`config.mk`:
```
export PLATFORM = ihp-sg13g2
export DESIGN_NAME = motion_executor
export DESIGN_NICKNAME = d
export VERILOG_FILES = /design/src/rtl/motion_executor.sv
export SDC_FILE = /design/constraint.sdc
export NUM_CORES = 1
export LEC_CHECK = 0
export BUFFER_PORTS_ARGS = -buffer_cell sg13g2_buf_1
export CAP_MARGIN = 5
export CORE_MARGIN = 20
export CORE_UTILIZATION = 32
export CTS_CLUSTER_SIZE = 7
export DETAILED_ROUTE_END_ITERATION = 7
export HOLD_SLACK_MARGIN = 0.12
export PLACE_DENSITY_LB_ADDON = 0.25
export SKIP_LAST_GASP = 1
export SYNTH_ARGS = -nofsm -noshare
export SYNTH_HDL_FRONTEND = slang
export SYNTH_SLANG_ARGS = --single-unit
```
`constraint.sdc`:
```
create_clock -name clk -period 2.5 [get_ports clk]
set_input_delay 0 -clock clk [delete_from_list [all_inputs] [get_ports clk]]
set_output_delay 0 -clock clk [all_outputs]
set_load 0.02 [all_outputs]
```
`src/rtl/motion_executor.sv`:
```
// rtl/motion_executor.sv - movement/turn command executor with turn timer and heading tracker
//
// Purpose: turns level move requests and rising-edge turn triggers into
// registered motor drives, times each turn with a down-counter and keeps
// the car's 2-bit heading (0=N, 1=E, 2=S, 3=W).
//
// Ports:
//   clk                 in   system clock, rising edge
//   rst                 in   synchronous active-high reset
//   enable              in   block active; low forces idle
//   move_forward        in   level request, drive forward
//   move_backward       in   level request, drive backward
//   trigger_turn_left   in   rising edge starts a 90 deg left turn
//   trigger_turn_right  in   rising edge starts a 90 deg right turn
//   trigger_turn_back   in   rising edge starts a 180 deg turn
//   moving              out  translating forward or backward
//   is_turning          out  turn in progress
//   motor_fwd/bwd/left/right out  one-hot motor drives
//   heading             out  [1:0] current heading
module motion_executor #(
    parameter int TURN_CYCLES = 50_000_000
) (
    input  logic       clk,
    input  logic       rst,
    input  logic       enable,
    input  logic       move_forward,
    input  logic       move_backward,
    input  logic       trigger_turn_left,
    input  logic       trigger_turn_right,
    input  logic       trigger_turn_back,
    output logic       moving,
    output logic       is_turning,
    output logic       motor_fwd,
    output logic       motor_bwd,
    output logic       motor_left,
    output logic       motor_right,
    output logic [1:0] heading
);

    localparam int CW_RAW = $clog2(2 * TURN_CYCLES);
    localparam int CW     = (CW_RAW < 1) ? 1 : CW_RAW;
    localparam logic [CW-1:0] LOAD_90  = CW'(TURN_CYCLES - 1);
    localparam logic [CW-1:0] LOAD_180 = CW'(2 * TURN_CYCLES - 1);

    typedef enum logic [2:0] {
        S_IDLE,
        S_FWD,
        S_BWD,
        S_TURN_L,
        S_TURN_R,
        S_TURN_B
    } state_t;

    state_t        state_q, state_d;
    logic [CW-1:0] cnt_q, cnt_d;
    logic [1:0]    heading_q, heading_d;
    logic [2:0]    trig_q, trig_d;   // {back, left, right} history
    logic          moving_q, moving_d;
    logic          turning_q, turning_d;
    logic          fwd_q, fwd_d;
    logic          bwd_q, bwd_d;
    logic          left_q, left_d;
    logic          right_q, right_d;

    logic   edge_l, edge_r, edge_b;
    state_t move_state;

    always_comb begin
        trig_d = {trigger_turn_back, trigger_turn_left, trigger_turn_right};
        edge_b = trigger_turn_back  & ~trig_q[2];
        edge_l = trigger_turn_left  & ~trig_q[1];
        edge_r = trigger_turn_right & ~trig_q[0];

        // Both requests high (or neither) means stop.
        move_state = S_IDLE;
        if (move_forward && !move_backward) begin
            move_state = S_FWD;
        end else if (move_backward && !move_forward) begin
            move_state = S_BWD;
        end

        state_d   = state_q;
        cnt_d     = cnt_q;
        heading_d = heading_q;

        if (!enable) begin
            // Abort anything in progress; heading keeps its last committed value.
            state_d = S_IDLE;
            cnt_d   = '0;
        end else begin
            case (state_q)
                S_TURN_L, S_TURN_R, S_TURN_B: begin
                    // Triggers and move requests are not looked at until the turn ends.
                    if (cnt_q == '0) begin
                        state_d = move_state;
                        case (state_q)
                            S_TURN_L: heading_d = heading_q + 2'd3;
                            S_TURN_R: heading_d = heading_q + 2'd1;
                            default:  heading_d = heading_q + 2'd2;
                        endcase
                    end else begin
                        cnt_d = cnt_q - CW'(1);
                    end
                end
                default: begin
                    if (edge_b) begin
                        state_d = S_TURN_B;
                        cnt_d   = LOAD_180;
                    end else if (edge_l) begin
                        state_d = S_TURN_L;
                        cnt_d   = LOAD_90;
                    end else if (edge_r) begin
                        state_d = S_TURN_R;
                        cnt_d   = LOAD_90;
                    end else begin
                        state_d = move_state;
                    end
                end
            endcase
        end

        // Outputs are registered decodes of the next state.
        fwd_d     = (state_d == S_FWD);
        bwd_d     = (state_d == S_BWD);
        left_d    = (state_d == S_TURN_L);
        right_d   = (state_d == S_TURN_R) || (state_d == S_TURN_B);
        moving_d  = fwd_d | bwd_d;
        turning_d = left_d | right_d;
    end

    always_ff @(posedge clk) begin
        if (rst) begin
            state_q   <= S_IDLE;
            cnt_q     <= '0;
            heading_q <= 2'd0;
            trig_q    <= 3'b000;
            moving_q  <= 1'b0;
            turning_q <= 1'b0;
            fwd_q     <= 1'b0;
            bwd_q     <= 1'b0;
            left_q    <= 1'b0;
            right_q   <= 1'b0;
        end else begin
            state_q   <= state_d;
            cnt_q     <= cnt_d;
            heading_q <= heading_d;
            trig_q    <= trig_d;
            moving_q  <= moving_d;
            turning_q <= turning_d;
            fwd_q     <= fwd_d;
            bwd_q     <= bwd_d;
            left_q    <= left_d;
            right_q   <= right_d;
        end
    end

    assign moving      = moving_q;
    assign is_turning  = turning_q;
    assign motor_fwd   = fwd_q;
    assign motor_bwd   = bwd_q;
    assign motor_left  = left_q;
    assign motor_right = right_q;
    assign heading     = heading_q;

endmodule

```
==> flow_summary_export.csv, run 1 <==
group,metric,value,unit
status,run_status,"completed",
synthesis,synth_cell_type_count,32,
synthesis,yosys_register_bits,40,
timing,final_min_period_over_clock_period,0.785,
timing,setup_viol,0,
timing,drv_fanout,0,
synthesis,mappedNetlistArea,0.00414,mm2
timing,period_minus_slack,1.96,ns
final_layout,nets,353,
detailed_routing,dr_wl_metal3,3.40,mm
power_and_ir_drop,pwr_density_cell,287,mW/mm2
synthesis,synth_sequential_area_ratio,0.473,
critical_path,path_cells,"nor4_2 -> nand3_1 -> nor3_2 -> nand3_1 -> xnor2_1 -> nor2_1 -> dlygate4sd3_1",
critical_path,cp-end-kind,"register",
critical_path,worst-path-max-fanout,8,
synthesis,synth.most_common_cell,"sg13g2_dfrbpq_1",
clock_network,htree_levels,3,
run,cap_violations,0,
detailed_routing,iteration_count_of_the_initial_detailed_routing_pass,4,
synthesis,synth_top_area_share,0.473,
global_route,grt_start_max_net_pins,9,
final_layout,layout.core_utilization,0.389,
die,floorplan.die.width,154,um
timing,fin_tns_setup,0,ns
power_and_ir_drop,vdd.ir_drop.worst,0.00343,V
clock_network,cts_post_setup_buffers_inserted,0,
detailed_routing,number_of_vias_per_cell,6.06,
synthesis,synthCells,268,
detailed_routing,postRouteWirelength,7.49,mm
clock_network,numCtsBuffers,9,
global_route,vias_in_the_first_global_route,2115,
critical_path,cp.required,2.61,ns
critical_path,critPathTopFamily,"simple AND/OR/NAND/NOR gates",
detailed_routing,vias,2079,
die,placement_rows,29,
critical_path,cp_common_cell,"sg13g2_nand3_1",
clock_network,numClockSinks,40,
critical_path,crit_path_top_delay_cell,"sg13g2_dlygate4sd3_1",
timing,clock-skew-final,0.00328,ns
final_layout,multi_input_comb_area,0.00201,mm2
die,io_pins,16,
clock_network,tritoncts,"built",
critical_path,worst-path-buf-inv,1,
final_layout,num_antenna_cells,0,
die,die_area,0.0236,mm2
final_layout,drive_above_1_share,0.0466,
detailed_routing,drcViolationCount,0,
critical_path,timing.setup.critical_path_class,"register to register",
global_route,groute.usage.overall,0.0446,
timing,grt_setup_unrepaired,"false",
clock_network,max-clock-path-buffers,2,
min_path,holdCritPathClass,"primary input to register",
timing,tightestPinTransition,0.351,ns
place,globalplace.congestion,0.453,
die,coreArea,0.0124,mm2
detailed_routing,dr.first_iter.drc_count,114,
timing,timing.slew.headroom,0.860,
final_layout,syn_to_final_growth,16.6,%
synthesis,yosys.area.top_type,"sg13g2_dfrbpq_1",
place,portBuffers,15,
power_and_ir_drop,leakagePower,487,nW
timing,final_hold_viol_count,0,
timing,timing.final.max_slew_violations,0,
global_route,antenna_violations_before_repair,0,
critical_path,crit_arrival,2.08,ns
synthesis,synth_warnings,1,
synthesis,avgSynthCellArea,15.4,um2
global_route,globalRouteOverflowTotal,0,
die,initial_core_util,0.333,
critical_path,setup.worst_path.start_class,"register",
timing,whs,0.174,ns
detailed_routing,detailroute.wirelength.metal4,160,um
critical_path,worst_path_largest_cell_delay,0.37,ns
synthesis,netlist_top_cells_count,"40 x sg13g2_dfrbpq_1, 29 x sg13g2_o21ai_1, 24 x sg13g2_a21oi_1",
synthesis,synth-main-ff-cell,"sg13g2_dfrbpq_1",
final_layout,n_fill_cell,814,
clock_network,clk_transition_reported_paths,0.04,ns
detailed_routing,route.detailed.wl_per_inst,21.8,um
clock_network,ctsRootBufferMaster,"sg13g2_buf_4",
die,die-height,154,um
final_layout,area_occupied_by_registers,0.00196,mm2
die,tap_cells,0,
synthesis,synth_top_cells_by_area,"sg13g2_dfrbpq_1 47%, sg13g2_o21ai_1 6.4%, sg13g2_a21oi_1 5.3%",
detailed_routing,detail-route-antenna-nets,0,
place,dp_hpwl,5.67,mm
detailed_routing,metal2_wl,3.93,mm
global_route,first_pass_grt_wire_length,12.2,mm
clock_network,clock_latency,0.23,ns
timing,achievable-frequency,0.509,GHz
## layer usage
layer / track usage / share of wire
Metal2: 0.109 / 0.52
Metal3: 0.0737 / 0.45
Metal4: 0 / 0.021
Metal5: 0 / 0
## cell usage in the layout (no fill, tap or decap), types with 5 or more instances in the layout
| master | count |
|---|---|
| sg13g2_a21oi_1 | 24 |
| sg13g2_a221oi_1 | 9 |
| sg13g2_and2_1 | 8 |
| sg13g2_buf_1 | 28 |
| sg13g2_buf_4 | 9 |
| sg13g2_dfrbpq_1 | 40 |
| sg13g2_dlygate4sd3_1 | 10 |
| sg13g2_inv_1 | 13 |
| sg13g2_nand2_1 | 19 |
| sg13g2_nand2b_1 | 9 |
| sg13g2_nand3_1 | 8 |
| sg13g2_nand3b_1 | 7 |
| sg13g2_nand4_1 | 5 |
| sg13g2_nor2_1 | 22 |
| sg13g2_nor2b_1 | 7 |
| sg13g2_nor3_1 | 19 |
| sg13g2_nor4_1 | 6 |
| sg13g2_nor4_2 | 5 |
| sg13g2_o21ai_1 | 29 |
| sg13g2_or2_1 | 7 |
| sg13g2_tiehi | 40 |
## where the power goes
part           internal, mW  switching (mW)  total (mW)
Clock                 0.132           0.138       0.270
Combinational        0.0699           0.121       0.191
Sequential            0.905          0.0188       0.924
## final timing paths
kind	cells after the start	start	slack [ns]	endpoint
setup / recovery	7	cnt_q[0]	0.54	heading[0]
hold / removal	5	move_forward	0.17	state_q[1]
setup reg to reg	7	cnt_q[0]	0.54	heading[0]
hold reg to reg	2	cnt_q[24]	0.31	cnt_q[24]
## cell families (layout without fill, tap and decap cells)
kind of cell / Yosys count / in the layout / synth area share
compound gates: 69 / 69 / 0.168
xor+xnor: 2 / 2 / 0.00701
buf+inv: 24 / 60 / 0.0395
flops: 40 / 40 / 0.473
mux: 1 / 1 / 0.00438
other cells: 1 / 40 / 0.00175
simple gates: 131 / 131 / 0.306
## area by class of cell
class / count / share of cell area
Multi-Input combinational cell: 203 / 0.416
Sequential cell: 40 / 0.406
Timing Repair Buffer: 38 / 0.0759
Tie cell: 40 / 0.0602
Clock buffer: 9 / 0.0271
Inverter: 13 / 0.0147
## sequential cells by signal, summed over array words and instances (netlist names)
register and flops:
is_turning 1, motor_left 1, heading 2, state_q 3
motor_bwd 1, cnt_q 27, moving 1, trig_q 3
motor_fwd 1
## repair_timing
item,in CTS,in global routing
hold buffers,10,0
setup endpoints to repair,0,0
resized for setup,0,0
endpoints found under the hold margin,10,0
## worst reg2reg max path: cells and delay by family, from the launching register on
kind | cells | stage delay [ns]
flops | 1 | 0.24
xor+xnor | 1 | 0.12
buf+inv | 1 | 0.37
simple gates | 5 | 1.13
## through the flow
| step | setup WS (ns) | power (mW) | std cells | cell area (um2) |
|---|---|---|---|---|
| final | 0.537 | 1.38 | 343 | 4830 |
| after global routing | 0.345 | 1.44 | 343 | 4830 |
| after CTS | 0.559 | 1.40 | 343 | 4830 |
| after detailed placement | 0.681 | 1.11 | 324 | 4530 |
| after global placement | 0.757 | 1.11 | 324 | 4530 |
| after floorplan | 1.10 | 1.07 | 307 | 4420 |
Power figures use the tool's default switching activity.
==> inputs of run 2 (changes only) <==
Clock period 2.5 ns to 1.85 ns, I/O delays scaled along.
==> run 2 against run 1 <==
  * Via count up 0.96%
  * Register-to-register slack worse by 0.39 ns
  * Sequential share of layout area down 0.27 points
  * Clock-buffer cell count unchanged
  * Maximum frequency up 15%
  * Critical endpoint is now cnt_q[25]
  * Largest power group unchanged
  * Highest routed layer unchanged
==> flow_summary_export.csv, run 2 (synthesis results as in run 1) <==
group,metric,value,unit
status,run_status,"completed",
die,io_pins,16,
clock_network,ctsRootBufferMaster,"sg13g2_buf_4",
min_path,holdCritPathClass,"primary input to register",
global_route,grt_start_max_net_pins,9,
critical_path,critPathTopFamily,"simple AND/OR/NAND/NOR gates",
timing,drv_fanout,0,
clock_network,cts_repair_resize_count,0,
final_layout,max_flop_register,"cnt_q",
critical_path,worst_r2r_startpoint,"cnt_q[0]",
run,cap_violations,0,
die,tap_cells,0,
timing,final_min_period_over_clock_period,0.923,
timing,period_minus_slack,1.71,ns
global_route,globalRouteOverflowTotal,0,
critical_path,cp-end-kind,"register",
final_layout,num_antenna_cells,0,
critical_path,setup.worst_path.start_class,"register",
die,floorplan.die.width,154,um
critical_path,crit_arrival,1.81,ns
clock_network,clock_latency,0.23,ns
die,initial_core_util,0.333,
final_layout,postLayoutCellArea,0.00486,mm2
global_route,groute.usage.overall,0.0460,
power_and_ir_drop,vdd.ir_drop.worst,0.00387,V
timing,achievable-frequency,0.586,GHz
final_layout,final_cell_count_no_fill,348,
critical_path,worst-path-max-fanout,8,
critical_path,reg2reg_to,"cnt_q[25]",
critical_path,ff_to_ff_setup_slack,0.14,ns
timing,clock-skew-final,0.00492,ns
power_and_ir_drop,power.total,1.88,mW
detailed_routing,vias,2099,
critical_path,cp_common_cell,"sg13g2_nor4_2",
clock_network,max-clock-path-buffers,2,
detailed_routing,iteration_count_of_the_initial_detailed_routing_pass,4,
final_layout,layout.core_utilization,0.391,
critical_path,worst-path-buf-inv,1,
critical_path,startpoint,"cnt_q[0]",
clock_network,tritoncts,"built",
final_layout,nets,358,
final_layout,multi_input_comb_area,0.00201,mm2
clock_network,numClockSinks,40,
clock_network,numCtsBuffers,9,
final_layout,area_occupied_by_registers,0.00196,mm2
final_layout,largest_reg_flops,27,
global_route,antenna_violations_before_repair,0,
critical_path,timing.setup.critical_path_class,"register to register",
timing,tightestPinTransition,0.302,ns
place,post_dp_cell_area,0.00457,mm2
timing,fin_tns_setup,0,ns
critical_path,timing.critical_path.depth,7,
detailed_routing,drcViolationCount,0,
detailed_routing,number_of_vias_per_cell,6.03,
critical_path,crit_path_end,"cnt_q[25]",
detailed_routing,postRouteWirelength,7.69,mm
critical_path,reg2reg_depth,7,
global_route,first_pass_grt_wire_length,12.5,mm
place,portBuffers,15,
place,dp_hpwl,5.89,mm
timing,final_hold_viol_count,0,
final_layout,n_fill_cell,810,
detailed_routing,dr.first_iter.drc_count,131,
final_layout,mostFrequentLayoutCells,"40 x sg13g2_dfrbpq_1, 40 x sg13g2_tiehi, 31 x sg13g2_buf_1, 29 x sg13g2_o21ai_1, 24 x sg13g2_a21oi_1",
critical_path,path_cells,"nor4_2 -> nand3_1 -> buf_1 -> nor4_2 -> a21o_1 -> o21ai_1 -> a21oi_1",
global_route,vias_in_the_first_global_route,2149,
detailed_routing,detail-route-antenna-nets,0,
final_layout,syn_to_final_growth,17.4,%
detailed_routing,route.detailed.wl_per_inst,22.1,um
final_layout,largest_registers,"cnt_q x27, state_q x3, trig_q x3",
timing,setup_viol,0,
power_and_ir_drop,pwr_density_cell,387,mW/mm2
die,coreArea,0.0124,mm2
power_and_ir_drop,leakagePower,486,nW
timing,timing.final.max_slew_violations,0,
die,die_area,0.0236,mm2
clock_network,htree_levels,3,
die,placement_rows,29,
critical_path,crit_path_top_delay_cell,"sg13g2_a21o_1",
critical_path,worst_path_largest_cell_delay,0.31,ns
final_layout,drive_above_1_share,0.0546,
timing,grt_setup_unrepaired,"false",
critical_path,cp.required,1.95,ns
place,dp.cells,328,
timing,timing.slew.headroom,0.880,
die,die-height,154,um
clock_network,clk_transition_reported_paths,0.04,ns
place,globalplace.congestion,0.453,
-- run 2: cell types whose count changed in the layout (fill, tap and decap cells not counted) --
cell,change
sg13g2_buf_2,+3
sg13g2_dlygate4sd3_1,-1
sg13g2_buf_1,+3
-- run 2: worst min-delay path: stages --
cell,delay (ns)
sg13g2_buf_1,0.07
sg13g2_inv_1,0.04
sg13g2_and4_1,0.12
sg13g2_nor2_1,0.09
sg13g2_nor2b_1,0.04
-- run 2: layer usage --
layer	vias up	routed length, um	GRT usage
Metal1	1116	-	-
Metal5	-	0	0
Metal2	955	4110	0.112
Metal3	28	3480	0.0759
Metal4	0	107	0
-- run 2: per-stage QoR --
| step | setup slack, ns | hold WS [ns] |
|---|---|---|
| 4_1_cts | 0.0958 | 0.149 |
| 3_5_place_dp | 0.110 | 0.173 |
| 2_1_floorplan | 0.453 | 0.0528 |
| 6_report | 0.143 | 0.172 |
| 5_1_grt | 0.0337 | 0.184 |
| 3_3_place_gp | 0.163 | 0.167 |
-- run 2: worst min path at each step --
| stage | startpoint | to | slack (ns) | depth (start not counted) |
|---|---|---|---|---|
| global placement | trigger_turn_left | trig_q[1] | 0.17 | 2 |
| detailed placement | trigger_turn_back | trig_q[2] | 0.17 | 2 |
| CTS | move_forward | motor_left | 0.15 | 5 |
| finish | move_forward | motor_left | 0.17 | 5 |
| global route | move_forward | motor_left | 0.18 | 5 |
| floorplan | rst | trig_q[0] | 0.05 | 1 |
-- run 2: power breakdown --
group,internal [mW],switching (mW),total (mW)
clock,0.178,0.188,0.366
combinational,0.100,0.166,0.266
sequential,1.22,0.0260,1.25
-- run 2: layout make-up --
| class | instances | share of cell area |
|---|---|---|
| clock buffers | 9 | 0.0269 |
| inverters | 13 | 0.0146 |
| multi-input cells | 203 | 0.413 |
| flip-flops and latches | 40 | 0.403 |
| tie cells | 40 | 0.0597 |
| repair buffers | 43 | 0.0822 |
-- run 2: timing repair --
action | in CTS | in global routing
hold endpoints to repair | 10 | 0
setup buffers | 0 | 2
hold buffers | 9 | 0
setup endpoints to repair | 0 | 7
==> inputs of run 3 (changes only) <==
Settings changed: SETUP_SLACK_MARGIN set to 0.5.
==> run 3 against run 2 <==
  * Combinational power increased by 20%
  * Sequential power about the same
  * Clock skew increased by 0.0013 ns
  * Non-clock buffer count increased by 39
  * Critical path depth increased by 2
  * Critical path type unchanged
  * Core utilization increased by 3.6 points
  * Register-to-register slack improved by 0.25 ns
  * Setup slack improved by 0.25 ns
  * Largest power group unchanged
==> flow_summary_export.csv, run 3 (synthesis results as in run 1) <==
group,metric,value,unit
timing,setup_viol,0,
global_route,groute.usage.overall,0.0484,
die,tap_cells,0,
detailed_routing,detail-route-antenna-nets,0,
die,initial_core_util,0.333,
critical_path,cp_common_cell,"sg13g2_buf_2",
critical_path,critPathTopFamily,"simple AND/OR/NAND/NOR gates",
critical_path,reg2reg_to,"moving",
final_layout,multi_input_comb_area,0.00211,mm2
die,coreArea,0.0124,mm2
final_layout,final_cell_count_no_fill,387,
timing,tightestPinTransition,0.286,ns
die,io_pins,16,
min_path,holdCritPathClass,"primary input to register",
timing,grt_setup_unrepaired,"true",
detailed_routing,vias,2281,
detailed_routing,iteration_count_of_the_initial_detailed_routing_pass,4,
die,floorplan.die.width,154,um
critical_path,cp-end-kind,"register",
critical_path,worst_path_largest_cell_delay,0.22,ns
timing,worst_setup_margin,0.390,ns
place,portBuffers,15,
final_layout,postLayoutCellArea,0.00531,mm2
final_layout,nets,397,
timing,drv_fanout,0,
clock_network,numClockSinks,40,
critical_path,timing.setup.critical_path_class,"register to register",
timing,fin_tns_setup,0,ns
detailed_routing,dr_wl_metal3,3.44,mm
final_layout,n_fill_cell,798,
run,cap_violations,0,
critical_path,crit_path_end,"moving",
timing,period_minus_slack,1.46,ns
detailed_routing,dr.first_iter.drc_count,167,
critical_path,reg2reg_depth,9,
final_layout,syn_to_final_growth,28.2,%
final_layout,layout.core_utilization,0.427,
timing,timing.final.max_slew_violations,0,
detailed_routing,drcViolationCount,0,
detailed_routing,metal2_wl,4.58,mm
final_layout,largest_registers,"cnt_q x27, state_q x3, trig_q x3",
die,die-height,154,um
critical_path,setup.worst_path.start_class,"register",
clock_network,ctsRootBufferMaster,"sg13g2_buf_4",
timing,timing.slew.headroom,0.886,
final_layout,mostFrequentLayoutCell,"sg13g2_buf_1",
global_route,vias_in_the_first_global_route,2270,
critical_path,ff_to_ff_setup_slack,0.39,ns
timing,final_min_period_over_clock_period,0.789,
clock_network,clock_latency,0.23,ns
global_route,first_pass_grt_wire_length,13.3,mm
critical_path,crit_path_top_delay_cell,"sg13g2_or4_1",
detailed_routing,route.detailed.wl_per_inst,21.7,um
critical_path,path_cells,"nor4_2 -> nand3_1 -> buf_2 -> buf_2 -> buf_1 -> a22oi_1 -> nand2_2 -> or4_1 -> a21oi_1",
final_layout,mostFrequentLayoutCells,"52 x sg13g2_buf_1, 40 x sg13g2_tiehi, 32 x sg13g2_dfrbpq_1, 29 x sg13g2_o21ai_1, 23 x sg13g2_a21oi_1",
global_route,grt_start_max_net_pins,9,
place,globalplace.congestion,0.453,
critical_path,worst_r2r_startpoint,"cnt_q[8]",
clock_network,clk_transition_reported_paths,0.04,ns
final_layout,num_antenna_cells,0,
place,pre_cts_slack,0.213,ns
place,dp_hpwl,5.86,mm
place,dp.cells,329,
power_and_ir_drop,leakagePower,460,nW
global_route,globalRouteOverflowTotal,0,
critical_path,timing.critical_path.depth,9,
clock_network,numCtsBuffers,9,
global_route,antenna_violations_before_repair,0,
detailed_routing,detailroute.wirelength.metal4,390,um
critical_path,worst-path-buf-inv,3,
power_and_ir_drop,pwr_density_cell,367,mW/mm2
final_layout,area_occupied_by_registers,0.00197,mm2
final_layout,max_flop_register,"cnt_q",
timing,achievable-frequency,0.685,GHz
critical_path,crit_arrival,1.56,ns
clock_network,tritoncts,"built",
critical_path,worst-path-max-fanout,6,
final_layout,largest_reg_flops,27,
status,run_status,"completed",
power_and_ir_drop,vdd.ir_drop.worst,0.00338,V
die,placement_rows,29,
final_layout,drive_above_1_share,0.168,
critical_path,cp.required,1.95,ns
place,post_dp_cell_area,0.00458,mm2
clock_network,max-clock-path-buffers,2,
critical_path,startpoint,"cnt_q[8]",
detailed_routing,number_of_vias_per_cell,5.89,
timing,final_hold_viol_count,0,
timing,clock-skew-final,0.00620,ns
die,die_area,0.0236,mm2
clock_network,htree_levels,3,
detailed_routing,postRouteWirelength,8.41,mm
==> run 3: changes by cell type in the layout (fill, tap and decap cells not counted), moves of 6 or more <==
cell	before	now
sg13g2_dfrbpq_2	0	8
sg13g2_dfrbpq_1	40	32
sg13g2_buf_1	31	52
sg13g2_nor3_1	19	13
sg13g2_buf_2	3	19
sg13g2_nor3_2	1	7
==> run 3: through the flow <==
stage | total power, mW | hold WS, ns
finish | 1.95 | 0.126
global route | 2.02 | 0.138
floorplan | 1.44 | 0.0528
global placement | 1.51 | 0.166
CTS | 1.93 | 0.133
detailed placement | 1.51 | 0.168
==> run 3: power by group <==
group | internal (mW) | total (mW) | switching (mW)
Combinational | 0.134 | 0.319 | 0.185
Sequential | 1.23 | 1.25 | 0.0260
Clock | 0.178 | 0.375 | 0.196
Total | 1.54 | 1.95 | 0.407
==> run 3: metal layers <==
layer | up-vias | share of wire | track usage
Metal1 | 1191 | - | -
Metal2 | 1022 | 0.54 | 0.126
Metal3 | 68 | 0.41 | 0.0727
Metal4 | 0 | 0.046 | 0.00174
Metal5 | - | 0 | 0
==> run 3: how the worst min path moves through the flow <==
stage,start,to,slack [ns],depth (start not counted)
6_report,move_forward,motor_left,0.13,5
5_1_grt,move_forward,motor_left,0.14,5
2_1_floorplan,rst,trig_q[0],0.05,1
3_5_place_dp,trigger_turn_left,trig_q[1],0.17,2
3_3_place_gp,trigger_turn_left,trig_q[1],0.17,2
4_1_cts,move_backward,motor_left,0.13,4
==> run 3: worst min-delay path, stage by stage <==
cell            delay [ns]
sg13g2_buf_1          0.07
sg13g2_inv_1          0.03
sg13g2_and4_2         0.12
sg13g2_nor2_2         0.06
sg13g2_nor2b_1        0.03
==> run 3: final cells by class <==
| type | instances | area share |
|---|---|---|
| multi-input combinational | 203 | 0.398 |
| clock buffer | 9 | 0.0246 |
| inverter | 13 | 0.0133 |
| timing repair buffer | 82 | 0.137 |
| tie | 40 | 0.0547 |
| sequential | 40 | 0.372 |
==> run 3: what timing repair did <==
item,in CTS,in global routing
hold buffers,8,1
resized for setup,20,22
setup endpoints to repair,37,36
setup buffers,30,10
hold endpoints to repair,10,2
pin swaps,18,23
